### src/rtl/pwm_gen_pkg.sv
// rtl/pwm_gen_pkg.sv - shared state encoding and constants for the PWM generator
package pwm_gen_pkg;

  typedef enum logic [1:0] {
    ST_IDLE  = 2'd0,
    ST_RUN   = 2'd1,
    ST_DRAIN = 2'd2
  } pwm_state_e;

  localparam int PWM_MIN_PERIOD = 2;

endpackage

### src/rtl/pwm_cfg_shadow.sv
// rtl/pwm_cfg_shadow.sv - pending/active configuration registers with period clamp
// and cfg_ready generation; updates land immediately in IDLE or at a period boundary.
module pwm_cfg_shadow #(
  parameter int CNT_W      = 16,
  parameter int DEF_PERIOD = 100,
  parameter int DEF_HIGH   = 50
) (
  input  logic             clk_i,
  input  logic             rst_i,
  input  logic             cfg_valid_i,
  input  logic [CNT_W-1:0] cfg_period_i,
  input  logic [CNT_W-1:0] cfg_high_i,
  input  logic             load_now_i,
  input  logic             boundary_i,
  output logic             cfg_ready_o,
  output logic [CNT_W-1:0] act_period_o,
  output logic [CNT_W-1:0] act_high_next_o
);
  import pwm_gen_pkg::*;

  localparam logic [CNT_W-1:0] MIN_P = CNT_W'(PWM_MIN_PERIOD);
  localparam logic [CNT_W-1:0] DEF_P = CNT_W'(DEF_PERIOD);
  localparam logic [CNT_W-1:0] DEF_H = CNT_W'(DEF_HIGH);

  logic             ready_q, ready_d;
  logic             pend_valid_q, pend_valid_d;
  logic [CNT_W-1:0] pend_period_q, pend_period_d;
  logic [CNT_W-1:0] pend_high_q, pend_high_d;
  logic [CNT_W-1:0] act_period_q, act_period_d;
  logic [CNT_W-1:0] act_high_q, act_high_d;
  logic [CNT_W-1:0] clamped_period;
  logic             accept;
  logic             apply_now;

  assign accept         = cfg_valid_i && ready_q;
  assign apply_now      = load_now_i || boundary_i;
  assign clamped_period = (cfg_period_i < MIN_P) ? MIN_P : cfg_period_i;

  always_comb begin
    ready_d       = ready_q;
    pend_valid_d  = pend_valid_q;
    pend_period_d = pend_period_q;
    pend_high_d   = pend_high_q;
    act_period_d  = act_period_q;
    act_high_d    = act_high_q;
    if (accept) begin
      // A transfer always closes the handshake for at least one cycle.
      ready_d = 1'b0;
      if (apply_now) begin
        act_period_d = clamped_period;
        act_high_d   = cfg_high_i;
      end else begin
        pend_valid_d  = 1'b1;
        pend_period_d = clamped_period;
        pend_high_d   = cfg_high_i;
      end
    end else if (pend_valid_q) begin
      if (apply_now) begin
        act_period_d = pend_period_q;
        act_high_d   = pend_high_q;
        pend_valid_d = 1'b0;
        ready_d      = 1'b1;
      end
    end else begin
      ready_d = 1'b1;
    end
  end

  always_ff @(posedge clk_i) begin
    if (rst_i) begin
      ready_q       <= 1'b1;
      pend_valid_q  <= 1'b0;
      pend_period_q <= DEF_P;
      pend_high_q   <= DEF_H;
      act_period_q  <= DEF_P;
      act_high_q    <= DEF_H;
    end else begin
      ready_q       <= ready_d;
      pend_valid_q  <= pend_valid_d;
      pend_period_q <= pend_period_d;
      pend_high_q   <= pend_high_d;
      act_period_q  <= act_period_d;
      act_high_q    <= act_high_d;
    end
  end

  assign cfg_ready_o     = ready_q;
  assign act_period_o    = act_period_q;
  assign act_high_next_o = act_high_d;

endmodule

### src/rtl/pwm_signal_gen.sv
// rtl/pwm_signal_gen.sv - programmable PWM generator: run/drain FSM, phase counter,
// registered waveform, period strobe and completed-period counter.
module pwm_signal_gen #(
  parameter int CNT_W      = 16,
  parameter int DEF_PERIOD = 100,
  parameter int DEF_HIGH   = 50
) (
  input  logic             sys_clk,
  input  logic             rst,
  input  logic             enable,
  input  logic             cfg_valid,
  output logic             cfg_ready,
  input  logic [CNT_W-1:0] cfg_period,
  input  logic [CNT_W-1:0] cfg_high,
  output logic             pwm_out,
  output logic             period_start,
  output logic             running,
  output logic [CNT_W-1:0] period_cnt
);
  import pwm_gen_pkg::*;

  localparam logic [CNT_W-1:0] ONE = CNT_W'(1);

  pwm_state_e       state_q, state_d;
  logic [CNT_W-1:0] k_q, k_d;
  logic [CNT_W-1:0] cnt_q, cnt_d;
  logic             pwm_q, pwm_d;
  logic             start_q, start_d;
  logic             run_q, run_d;
  logic [CNT_W-1:0] act_period;
  logic [CNT_W-1:0] act_high_nx;
  logic             wrap;
  logic             load_now;

  assign load_now = (state_q == ST_IDLE);
  assign wrap     = (state_q != ST_IDLE) && (k_q >= act_period - ONE);

  pwm_cfg_shadow #(
    .CNT_W      (CNT_W),
    .DEF_PERIOD (DEF_PERIOD),
    .DEF_HIGH   (DEF_HIGH)
  ) u_cfg_shadow (
    .clk_i           (sys_clk),
    .rst_i           (rst),
    .cfg_valid_i     (cfg_valid),
    .cfg_period_i    (cfg_period),
    .cfg_high_i      (cfg_high),
    .load_now_i      (load_now),
    .boundary_i      (wrap),
    .cfg_ready_o     (cfg_ready),
    .act_period_o    (act_period),
    .act_high_next_o (act_high_nx)
  );

  always_comb begin
    state_d = state_q;
    k_d     = k_q;
    cnt_d   = cnt_q;
    unique case (state_q)
      ST_IDLE: begin
        if (enable) begin
          state_d = ST_RUN;
          k_d     = '0;
          cnt_d   = '0;
        end
      end
      ST_RUN, ST_DRAIN: begin
        if (wrap) begin
          // Enable low at the last cycle means the period just completed: stop here.
          k_d     = '0;
          cnt_d   = cnt_q + ONE;
          state_d = enable ? ST_RUN : ST_IDLE;
        end else begin
          k_d     = k_q + ONE;
          state_d = enable ? ST_RUN : ST_DRAIN;
        end
      end
      default: state_d = ST_IDLE;
    endcase
    run_d   = (state_d != ST_IDLE);
    pwm_d   = run_d && (k_d < act_high_nx);
    start_d = run_d && (k_d == '0);
  end

  always_ff @(posedge sys_clk) begin
    if (rst) begin
      state_q <= ST_IDLE;
      k_q     <= '0;
      cnt_q   <= '0;
      pwm_q   <= 1'b0;
      start_q <= 1'b0;
      run_q   <= 1'b0;
    end else begin
      state_q <= state_d;
      k_q     <= k_d;
      cnt_q   <= cnt_d;
      pwm_q   <= pwm_d;
      start_q <= start_d;
      run_q   <= run_d;
    end
  end

  assign pwm_out      = pwm_q;
  assign period_start = start_q;
  assign running      = run_q;
  assign period_cnt   = cnt_q;

endmodule
### config.mk
export PLATFORM = ihp-sg13g2
export DESIGN_NAME = pwm_signal_gen
export DESIGN_NICKNAME = d
export VERILOG_FILES = /design/src/rtl/pwm_gen_pkg.sv /design/src/rtl/pwm_cfg_shadow.sv /design/src/rtl/pwm_signal_gen.sv
export SDC_FILE = /design/constraint.sdc
export NUM_CORES = 1
export LEC_CHECK = 0
export ABC_AREA = 1
export BUFFER_PORTS_ARGS = -buffer_cell sg13g2_buf_4
export CAP_MARGIN = 10
export CORE_MARGIN = 20
export CORE_UTILIZATION = 50
export CTS_CLUSTER_SIZE = 4
export DETAILED_ROUTE_END_ITERATION = 8
export GPL_ROUTABILITY_DRIVEN = 0
export PLACE_DENSITY = 0.69
export SKIP_CTS_REPAIR_TIMING = 1
export SLEW_MARGIN = 20
export SYNTH_ARGS = -nofsm -noshare
export SYNTH_HDL_FRONTEND = slang
export SYNTH_SLANG_ARGS = --single-unit
### constraint.sdc
create_clock -name sys_clk -period 5.4 [get_ports sys_clk]
set_clock_uncertainty 0.1 [all_clocks]
set_input_delay 0.27 -clock sys_clk [delete_from_list [all_inputs] [get_ports sys_clk]]
set_output_delay 0.27 -clock sys_clk [all_outputs]
set_load 0.03 [all_outputs]
==> results of run 1 <==
==> cells in the mapped netlist, drive strengths merged <==
library cell	number
a22oi	24
nor2b	4
a21o	1
nand2	128
tiehi	1
nand4	19
and2	2
nor4	4
or2	1
nand2b	22
a221oi	7
xnor2	13
nor2	98
inv	111
a21oi	96
buf	36
dfrbpq	103
and3	1
o21ai	62
nand3	26
xor2	1
nor3	12
==> worst min-delay path by stage <==
stage	from	to	slack (ns)
after floorplan	u_cfg_shadow.pend_period_q[1]$_SDFFE_PP0P_	u_cfg_shadow.pend_period_q[1]$_SDFFE_PP0P_	0.17
after global placement	u_cfg_shadow.pend_period_q[1]$_SDFFE_PP0P_	u_cfg_shadow.pend_period_q[1]$_SDFFE_PP0P_	0.19
after detailed placement	u_cfg_shadow.pend_high_q[12]$_SDFFE_PP0P_	u_cfg_shadow.pend_high_q[12]$_SDFFE_PP0P_	0.19
after CTS	enable	state_q[1]$_SDFF_PP0_	0.01
after global routing	enable	state_q[1]$_SDFF_PP0_	0.005
final	enable	state_q[1]$_SDFF_PP0_	0.03
==> worst register-to-register path: cells and delay by family (launching register included) <==
| kind | cells | stage delay, ns |
|---|---|---|
| simple gates | 21 | 1.99 |
| buf+inv | 4 | 0.47 |
| compound gates | 4 | 0.32 |
| flops | 1 | 0.20 |
==> report_power, final <==
| part | internal [uW] | switching (uW) |
|---|---|---|
| Combinational | 58.5 | 107 |
| Clock | 448 | 225 |
| Sequential | 1070 | 14.8 |
==> registers in the layout, indices dropped and copies added (netlist names) <==
signal,count
u_cfg_shadow.pend_period_q,16
u_cfg_shadow.act_period_o,16
state_q,2
k_q,16
u_cfg_shadow.pend_valid_q,1
pwm_out,1
period_start,1
u_cfg_shadow.act_high_q,16
u_cfg_shadow.cfg_ready_o,1
u_cfg_shadow.pend_high_q,16
running,1
period_cnt,16
==> cell type report <==
class / count / share of cell area [%]
clock buffer: 17 / 5.796
clock inverter: 9 / 0.3789
inverter: 111 / 4.716
multi-input combinational: 521 / 35.54
sequential: 103 / 39.03
tie: 103 / 5.782
timing repair buffer: 101 / 8.758
==> placed cells by master, fill, tap and decap left out, types with 2 or more instances in the layout <==
master	instances
a21oi_2	2
nor2b_1	4
inv_2	3
nand3_1	26
dfrbpq_1	103
a221oi_1	7
nand2_2	6
inv_1	117
tiehi	103
a21oi_1	94
and2_1	2
nor2_1	91
buf_4	55
nand4_1	19
nor3_1	11
xnor2_1	13
o21ai_1	62
nand2_1	122
a22oi_1	24
buf_16	16
nor4_1	4
buf_1	46
nand2b_1	21
nor2_2	7
==> logic make-up after synthesis <==
logic type	after synthesis	share of synthesized area, %
DFF	103	47.64
and+or+nand+nor	317	24.27
other	1	0.06852
buffers and inverters	147	8.925
xor gates and xnor gates	14	1.919
AOI/OAI and AO/OA	190	17.17
==> routing by layer <==
layer   vias to the layer above  GRT usage [%]  part of all wire, %
Metal5                        -              0                    0
Metal4                        0        0.03950                  3.6
Metal3                      111          11.94                   42
Metal2                     2268          20.95                   55
Metal1                     2876              -                    -
==> stage by stage <==
stage,setup WS (ns),total power [uW],area (um2)
6_report,2.204,1926,12930
5_1_grt,1.784,1991,12930
4_1_cts,2.271,1938,12930
3_5_place_dp,2.278,1260,12130
3_3_place_gp,2.398,1256,12130
2_1_floorplan,2.912,1207,11330
==> flow_metrics.tcl, run 1 <==
set metrics [dict create \
    hpwl_mm 15.74 \
    hold_slack_ns 0.03033 \
    hold_depth 2 \
    crit_path_end "pwm_out$_SDFF_PP0_" \
    slowest_stage "nand4_1" \
    die_x_um 185.6 \
    dr_wl_metal3_mm 8.179 \
    clk_latency_ns 0.30 \
    cp_common_cell "nand2_1" \
    yosys_warnings 1 \
    final_util_pct 63.76 \
    numPortBuffers 55 \
    grt_max_degree 17 \
    period_share_pct 59.18 \
    tightest_slew_ns 0.4252 \
    ys_ff_latch 103 \
    drc 0 \
    seq_area_mm2 0.005046 \
    antenna_cells 0 \
    crit_start "u_cfg_shadow.act_period_o[0]$_SDFFE_PP0P_" \
    post_layout_nonfiller_instances 965 \
    pwr_density_cell_mw_per_mm2 149.0 \
    yosysSeqAreaShare_pct 47.64 \
    dr_wl_metal4_um 698 \
    drv_cap 0 \
    die_area_mm2 0.03443 \
    place_inst 939 \
    dieHeight_um 185.6 \
    end_kind "flip-flop" \
    wl_mm 19.59 \
    vdd_ir_drop_max_mv 2.970 \
    cts_sinks 103 \
    reg2regPathDepth 29 \
    worstReg2RegStart "u_cfg_shadow.act_period_o[0]$_SDFFE_PP0P_" \
    nets 994 \
    ant_nets 0 \
    setup_viol 0 \
    cpLargestDelayFamily "simple AND/OR/NAND/NOR gates" \
    wl_per_cell_um 20.30 \
    synthTopCellsByArea "dfrbpq_1 (48%), nand2_1 (8.4%), a21oi_1 (8.1%)" \
    slew_viol_final 0 \
    grt_pass1_vias 5284 \
    grt_overflow_total 0 \
    grt_pass1_wl_mm 32.26 \
    fin_setup_tns_ns 0 \
    netlist_area_mm2 0.01059 \
    cp.arrival_ns 3.27 \
    crit_required_ns 5.47 \
    yosys.cell_types.count 31 \
    ioPinCount 56 \
    initial_core_util_pct 52.25 \
    core_area_mm2 0.02027 \
    hold_path_class "in2reg" \
    clock_path_buffers 2 \
    cp_max_fo 8 \
    critPathLaunchType "flip-flop" \
    cts_tree "done" \
    worst-r2r-setup-slack_ns 2.20 \
    status "complete, but fails checks" \
    antenna_found_initial 0 \
    slew-limit-headroom_pct 83.04 \
    synth_cells 772 \
    period_minus_slack_ns 3.196 \
    metal2Wirelength_mm 10.71 \
    drt-initial-drc-count 258 \
    cp_num_buf_inv 4 \
    htree_levels 4 \
    failed_checks "fanout limit" \
    worst-path-stages 29 \
    vias 5255 \
    max_freq_ghz 0.3129 \
    rows 37 \
    path_class "reg2reg" \
    synth.largest_area_cell "dfrbpq_1" \
    areaGrowthSynthToFinish_pct 22.05 \
    tapcell.inserted 0 \
    drive_gt1_share_pct 9.534 \
    cts_buffers 17 \
    clock-root-buffer "buf_8" \
    grtUsageTotal_pct 7.973 \
    rsz0062_at_grt "false" \
    hold_viol 0 \
    clk_pin_slew_ns 0.03 \
    drt_first_pass_iters 4 \
    power.leakage_uw 0.5241 \
    vias_per_cell 5.446 \
    r2r-end "pwm_out$_SDFF_PP0_" \
    drv_fanout 1 \
    n_fill_cell 1087 \
    synth_top_area_share_pct 47.64 \
    synth.avg_cell_area_um2 13.72 \
    multiInputGateArea_mm2 0.004594 \
    cpPeakStageDelay_ns 0.21 \
]
Note: power is estimated with default switching activity, not from simulation.
==> inputs of run 2 (changes only) <==
==> constraint.sdc (replaced) <==
create_clock -name sys_clk -period 3.2 [get_ports sys_clk]
set_clock_uncertainty 0.1 [all_clocks]
set_input_delay 0.16 -clock sys_clk [delete_from_list [all_inputs] [get_ports sys_clk]]
set_output_delay 0.16 -clock sys_clk [all_outputs]
set_load 0.03 [all_outputs]
==> flow_metrics.tcl, run 2 (synthesis results as in run 1) <==
set metrics [dict create \
    p_int_uw 2688 \
    r2r-end "pwm_out$_SDFF_PP0_" \
    setup_viol 0 \
    vdd_ir_drop_max_mv 8.177 \
    wl_per_cell_um 19.77 \
    core_area_mm2 0.02027 \
    hold_path_class "in2reg" \
    cts_buffers 17 \
    final_util_pct 66.73 \
    drive_gt1_share_pct 9.751 \
    slew-limit-headroom_pct 86.11 \
    status "complete, but fails checks" \
    vias 5404 \
    grt_overflow_total 0 \
    n_fill_cell 1058 \
    hold_viol 1 \
    metal2Wirelength_mm 11.08 \
    crit_required_ns 3.28 \
    critPathLaunchType "flip-flop" \
    grt_max_degree 17 \
    tightest_slew_ns 0.3483 \
    worst-r2r-setup-slack_ns 0.29 \
    period_share_pct 91.01 \
    drv_cap 0 \
    antenna_found_initial 0 \
    seq_area_mm2 0.005046 \
    cp_max_fo 7 \
    htree_levels 4 \
    ioPinCount 56 \
    initial_core_util_pct 52.25 \
    dr_wl_metal3_mm 8.312 \
    die_x_um 185.6 \
    areaGrowthSynthToFinish_pct 27.72 \
    drt_first_pass_iters 4 \
    end_kind "flip-flop" \
    vias_per_cell 5.377 \
    p_sw_share_pct 18.24 \
    tapcell.inserted 0 \
    hpwl_mm 15.60 \
    die_area_mm2 0.03443 \
    dieHeight_um 185.6 \
    pwr_density_cell_mw_per_mm2 243.1 \
    p_total_uw 3289 \
    slew_viol_final 0 \
    clkPwrFrac_pct 34.9 \
    antenna_cells 0 \
    sequentialPowerShare_pct 55.8 \
    max_freq_ghz 0.3434 \
    rows 37 \
    ant_nets 0 \
    final_common_cell "nand2_1" \
    final_cell_mix "nand2_1 (122), inv_1 (117), dfrbpq_1 (103), tiehi (103), a21oi_1 (93)" \
    clock-root-buffer "buf_8" \
    drc 0 \
    path_class "reg2reg" \
    grtUsageTotal_pct 7.953 \
    wl_mm 19.87 \
    cts_tree "done" \
    grt_pass1_wl_mm 32.17 \
    switchingPower_uw 599.9 \
    grt_pass1_vias 5278 \
    drt-initial-drc-count 264 \
    dr_wl_metal4_um 477 \
    fin_setup_tns_ns 0 \
    hp-start "cfg_high[4]" \
    p_comb_share_pct 9.4 \
    worstReg2RegStart "u_cfg_shadow.act_period_o[2]$_SDFFE_PP1P_" \
    numPortBuffers 55 \
    period_minus_slack_ns 2.912 \
    multiInputGateArea_mm2 0.004600 \
    power.leakage_uw 0.4964 \
    cp.arrival_ns 2.99 \
    drv_fanout 1 \
    reg2regPathDepth 22 \
    clk_pin_slew_ns 0.03 \
    hold_depth 3 \
    clk_latency_ns 0.30 \
    nets 1034 \
    cts_sinks 103 \
    holdPathEnd "u_cfg_shadow.pend_high_q[4]$_SDFFE_PP1P_" \
    clock_path_buffers 2 \
    hold_slack_ns -0.01415 \
    failed_checks "hold timing, fanout limit" \
]
==> run 2: changes by cell type in the layout (fill, tap and decap cells not counted) <==
cell           before  now
buf_1              46   49
a21oi_2             2    3
buf_4              55   56
dlygate4sd3_1       0   32
buf_2               0    4
a21oi_1            94   93
==> run 2: worst max-delay path by stage <==
stage,from,endpoint,cells past startpoint
after global routing,u_cfg_shadow.act_period_o[2]$_SDFFE_PP1P_,pwm_out$_SDFF_PP0_,27
after global placement,u_cfg_shadow.act_period_o[0]$_SDFFE_PP0P_,pwm_out$_SDFF_PP0_,22
final,u_cfg_shadow.act_period_o[2]$_SDFFE_PP1P_,pwm_out$_SDFF_PP0_,22
after CTS,u_cfg_shadow.act_period_o[2]$_SDFFE_PP1P_,pwm_out$_SDFF_PP0_,28
after detailed placement,u_cfg_shadow.act_period_o[2]$_SDFFE_PP1P_,pwm_out$_SDFF_PP0_,21
after floorplan,u_cfg_shadow.act_period_o[0]$_SDFFE_PP0P_,pwm_out$_SDFF_PP0_,24
==> run 2: final cells by class <==
class                   count  share of cell area [%]
flip-flops and latches    103                   37.30
multi-input cells         521                   34.00
repair buffers            141                   12.77
clock buffers              17                   5.539
tie cells                 103                   5.526
inverters                 111                   4.506
clock inverters             9                  0.3621
==> run 2: routing by layer <==
metal	share of wire, %	global-route usage, %
Metal5	0	0
Metal4	2.4	0
Metal3	42	12.13
Metal2	56	20.65
==> run 2: stage by stage <==
| step | cell area, um2 | hold WS [ns] | instances | worst slack, ns |
|---|---|---|---|---|
| final | 13530 | -0.01415 | 1005 | 0.2876 |
| after detailed placement | 12160 | 0.1865 | 943 | 0.2194 |
| after global placement | 12160 | 0.1828 | 943 | 0.3265 |
| after floorplan | 11330 | 0.1187 | 874 | 0.7119 |
| after global routing | 13530 | 0.001234 | 1005 | -0.0009572 |
| after CTS | 12960 | -0.1087 | 969 | 0.2024 |
==> run 2: power groups by stage <==
stage               clock (uW)  combinational (uW)  sequential, uW
floorplan                    0                 190            1850
global placement             0                 271            1850
detailed placement           0                 278            1850
CTS                       1170                 279            1830
global route              1210                 347            1840
finish                    1150                 308            1830
==> run 2: critical path: stages, from the launching register on <==
cell and delay, ns:
dfrbpq_1 0.19, inv_1 0.10, nand4_1 0.23, nor2_2 0.14
nand3_1 0.14, inv_2 0.05, nand3_1 0.07, buf_4 0.10
nor3_2 0.10, nand3_1 0.12, nand3_1 0.09, nand2_1 0.08
a21oi_2 0.10, nand2_2 0.14, nor2_2 0.17, buf_1 0.16
a21oi_1 0.09, nor2_1 0.16, inv_1 0.09, nand2b_1 0.05
nand3_1 0.11, nor4_1 0.14, a21oi_1 0.09
==> inputs of run 3 (changes only) <==
--- a/config.mk
+++ b/config.mk
@@ -13,6 +13,7 @@
 export CTS_CLUSTER_SIZE = 4
 export DETAILED_ROUTE_END_ITERATION = 8
 export GPL_ROUTABILITY_DRIVEN = 0
+export MAX_ROUTING_LAYER = Metal4
 export PLACE_DENSITY = 0.69
 export SKIP_CTS_REPAIR_TIMING = 1
 export SLEW_MARGIN = 20
==> flow_metrics.tcl, run 3 (synthesis results as in run 1) <==
set metrics [dict create \
    status "complete, but fails checks" \
    failed_checks "hold timing, fanout limit" \
    hold_viol 1 \
    rows 37 \
    grt_max_degree 17 \
    gr-usage-metal2_pct 20.65 \
    drv_cap 0 \
    cts_tree "done" \
    cp_common_cell "nand3_1" \
    power.leakage_uw 0.4964 \
    hold_slack_ns -0.01106 \
    rsz0062_at_grt "false" \
    drt-initial-drc-count 258 \
    slew_viol_final 0 \
    die_x_um 185.6 \
    cpPeakStageDelay_ns 0.24 \
    drt_first_pass_iters 4 \
    tapcell.inserted 0 \
    clk_pin_slew_ns 0.03 \
    setup_viol 0 \
    crit_chain "inv_1 -> nand4_1 -> nor2_2 -> nand3_1 -> inv_2 -> nand3_1 -> buf_4 -> nor3_2 -> nand3_1 -> nand3_1 -> nand2_1 -> a21oi_2 -> nand2_2 -> nor2_2 -> buf_1 -> a21oi_1 -> nor2_1 -> inv_1 -> nand2b_1 -> nand3_1 -> nor4_1 -> a21oi_1" \
    grt_busiest_layer "Metal2" \
    vdd_ir_drop_max_mv 8.186 \
    drive_gt1_share_pct 9.751 \
    path_class "reg2reg" \
    p_total_uw 3289 \
    final_common_cell "nand2_1" \
    grtUsageTotal_pct 11.03 \
    grt_pass1_wl_mm 32.19 \
    core_area_mm2 0.02027 \
    initial_core_util_pct 52.25 \
    hold_path_class "in2reg" \
    slew-limit-headroom_pct 86.51 \
    cts_buffers 17 \
    ioPinCount 56 \
    final_util_pct 66.73 \
    crit_required_ns 3.28 \
    ant_nets 0 \
    period_minus_slack_ns 2.919 \
    hpwl_mm 15.60 \
    clock-root-buffer "buf_8" \
    vias_per_cell 5.358 \
    numPortBuffers 55 \
    antenna_cells 0 \
    pwr_density_cell_mw_per_mm2 243.1 \
    clock_path_buffers 2 \
    htree_levels 4 \
    vias 5385 \
    dieHeight_um 185.6 \
    nets 1034 \
    n_fill_cell 1058 \
    finalInstanceArea_mm2 0.01353 \
    grt_overflow_total 0 \
    fin_setup_tns_ns 0 \
    critPathLaunchType "flip-flop" \
    drv_fanout 1 \
    post_layout_nonfiller_instances 1005 \
    max_freq_ghz 0.3426 \
    tightest_slew_ns 0.3382 \
    grt_pass1_vias 5332 \
    place_inst 943 \
    slowest_stage "nand4_1" \
    wl_per_cell_um 19.78 \
    antenna_found_initial 0 \
    place_area_mm2 0.01216 \
    cp.arrival_ns 3.00 \
    period_share_pct 91.21 \
    cts_sinks 103 \
    grt.metal3_usage_pct 12.12 \
    die_area_mm2 0.03443 \
    drc 0 \
    wl_mm 19.88 \
    cp_max_fo 7 \
    use_metal4_pct 0 \
    final_cell_mix "nand2_1 (122), inv_1 (117), dfrbpq_1 (103), tiehi (103), a21oi_1 (93)" \
    areaGrowthSynthToFinish_pct 27.72 \
    clk_latency_ns 0.30 \
    end_kind "flip-flop" \
]
-- run 3: final timing paths --
kind | startpoint | end | slack (ns) | cells past startpoint
worst max register to register | u_cfg_shadow.act_period_o[2]$_SDFFE_PP1P_ | pwm_out$_SDFF_PP0_ | 0.28 | 22
worst max-delay path | u_cfg_shadow.act_period_o[2]$_SDFFE_PP1P_ | pwm_out$_SDFF_PP0_ | 0.28 | 22
worst min-delay path | cfg_high[4] | u_cfg_shadow.pend_high_q[4]$_SDFFE_PP1P_ | -0.01 | 3
worst min register to register | u_cfg_shadow.pend_period_q[1]$_SDFFE_PP0P_ | u_cfg_shadow.pend_period_q[1]$_SDFFE_PP0P_ | 0.19 | 2
-- run 3: final cells by class --
class,count,area [um2],area share (%)
repair buffers,141,1727,12.77
flip-flops and latches,103,5046,37.30
inverters,111,609.6,4.506
multi-input cells,521,4600,34.00
clock inverters,9,48.99,0.3621
tie cells,103,747.5,5.526
clock buffers,17,749.3,5.539
-- run 3: through the flow --
stage | hold WS, ns | setup slack, ns
floorplan | 0.1187 | 0.7119
CTS | -0.1087 | 0.2024
global route | 0.001236 | 0.0003142
finish | -0.01106 | 0.2814
global placement | 0.1828 | 0.3265
detailed placement | 0.1865 | 0.2194
-- run 3: critical path, delay by kind of cell, from the launching register on --
| kind | cells | cell delay, ns |
|---|---|---|
| and+or+nand+nor | 14 | 1.75 |
| DFF | 1 | 0.19 |
| AOI/OAI and AO/OA | 3 | 0.28 |
| buffers and inverters | 5 | 0.50 |
-- run 3: routing by layer --
layer	vias up	wire [um]	part of all wire, %
Metal5	-	0	0
Metal4	0	635	3.2
Metal3	114	8282	42
Metal2	2306	10960	55
Metal1	2965	-	-
-- run 3: power by group --
part / total (uW) / internal [uW] / switching, uW
Sequential: 1830 / 1810 / 24.7
Clock: 1150 / 757 / 390
Combinational: 308 / 122 / 186
Total: 3290 / 2690 / 600
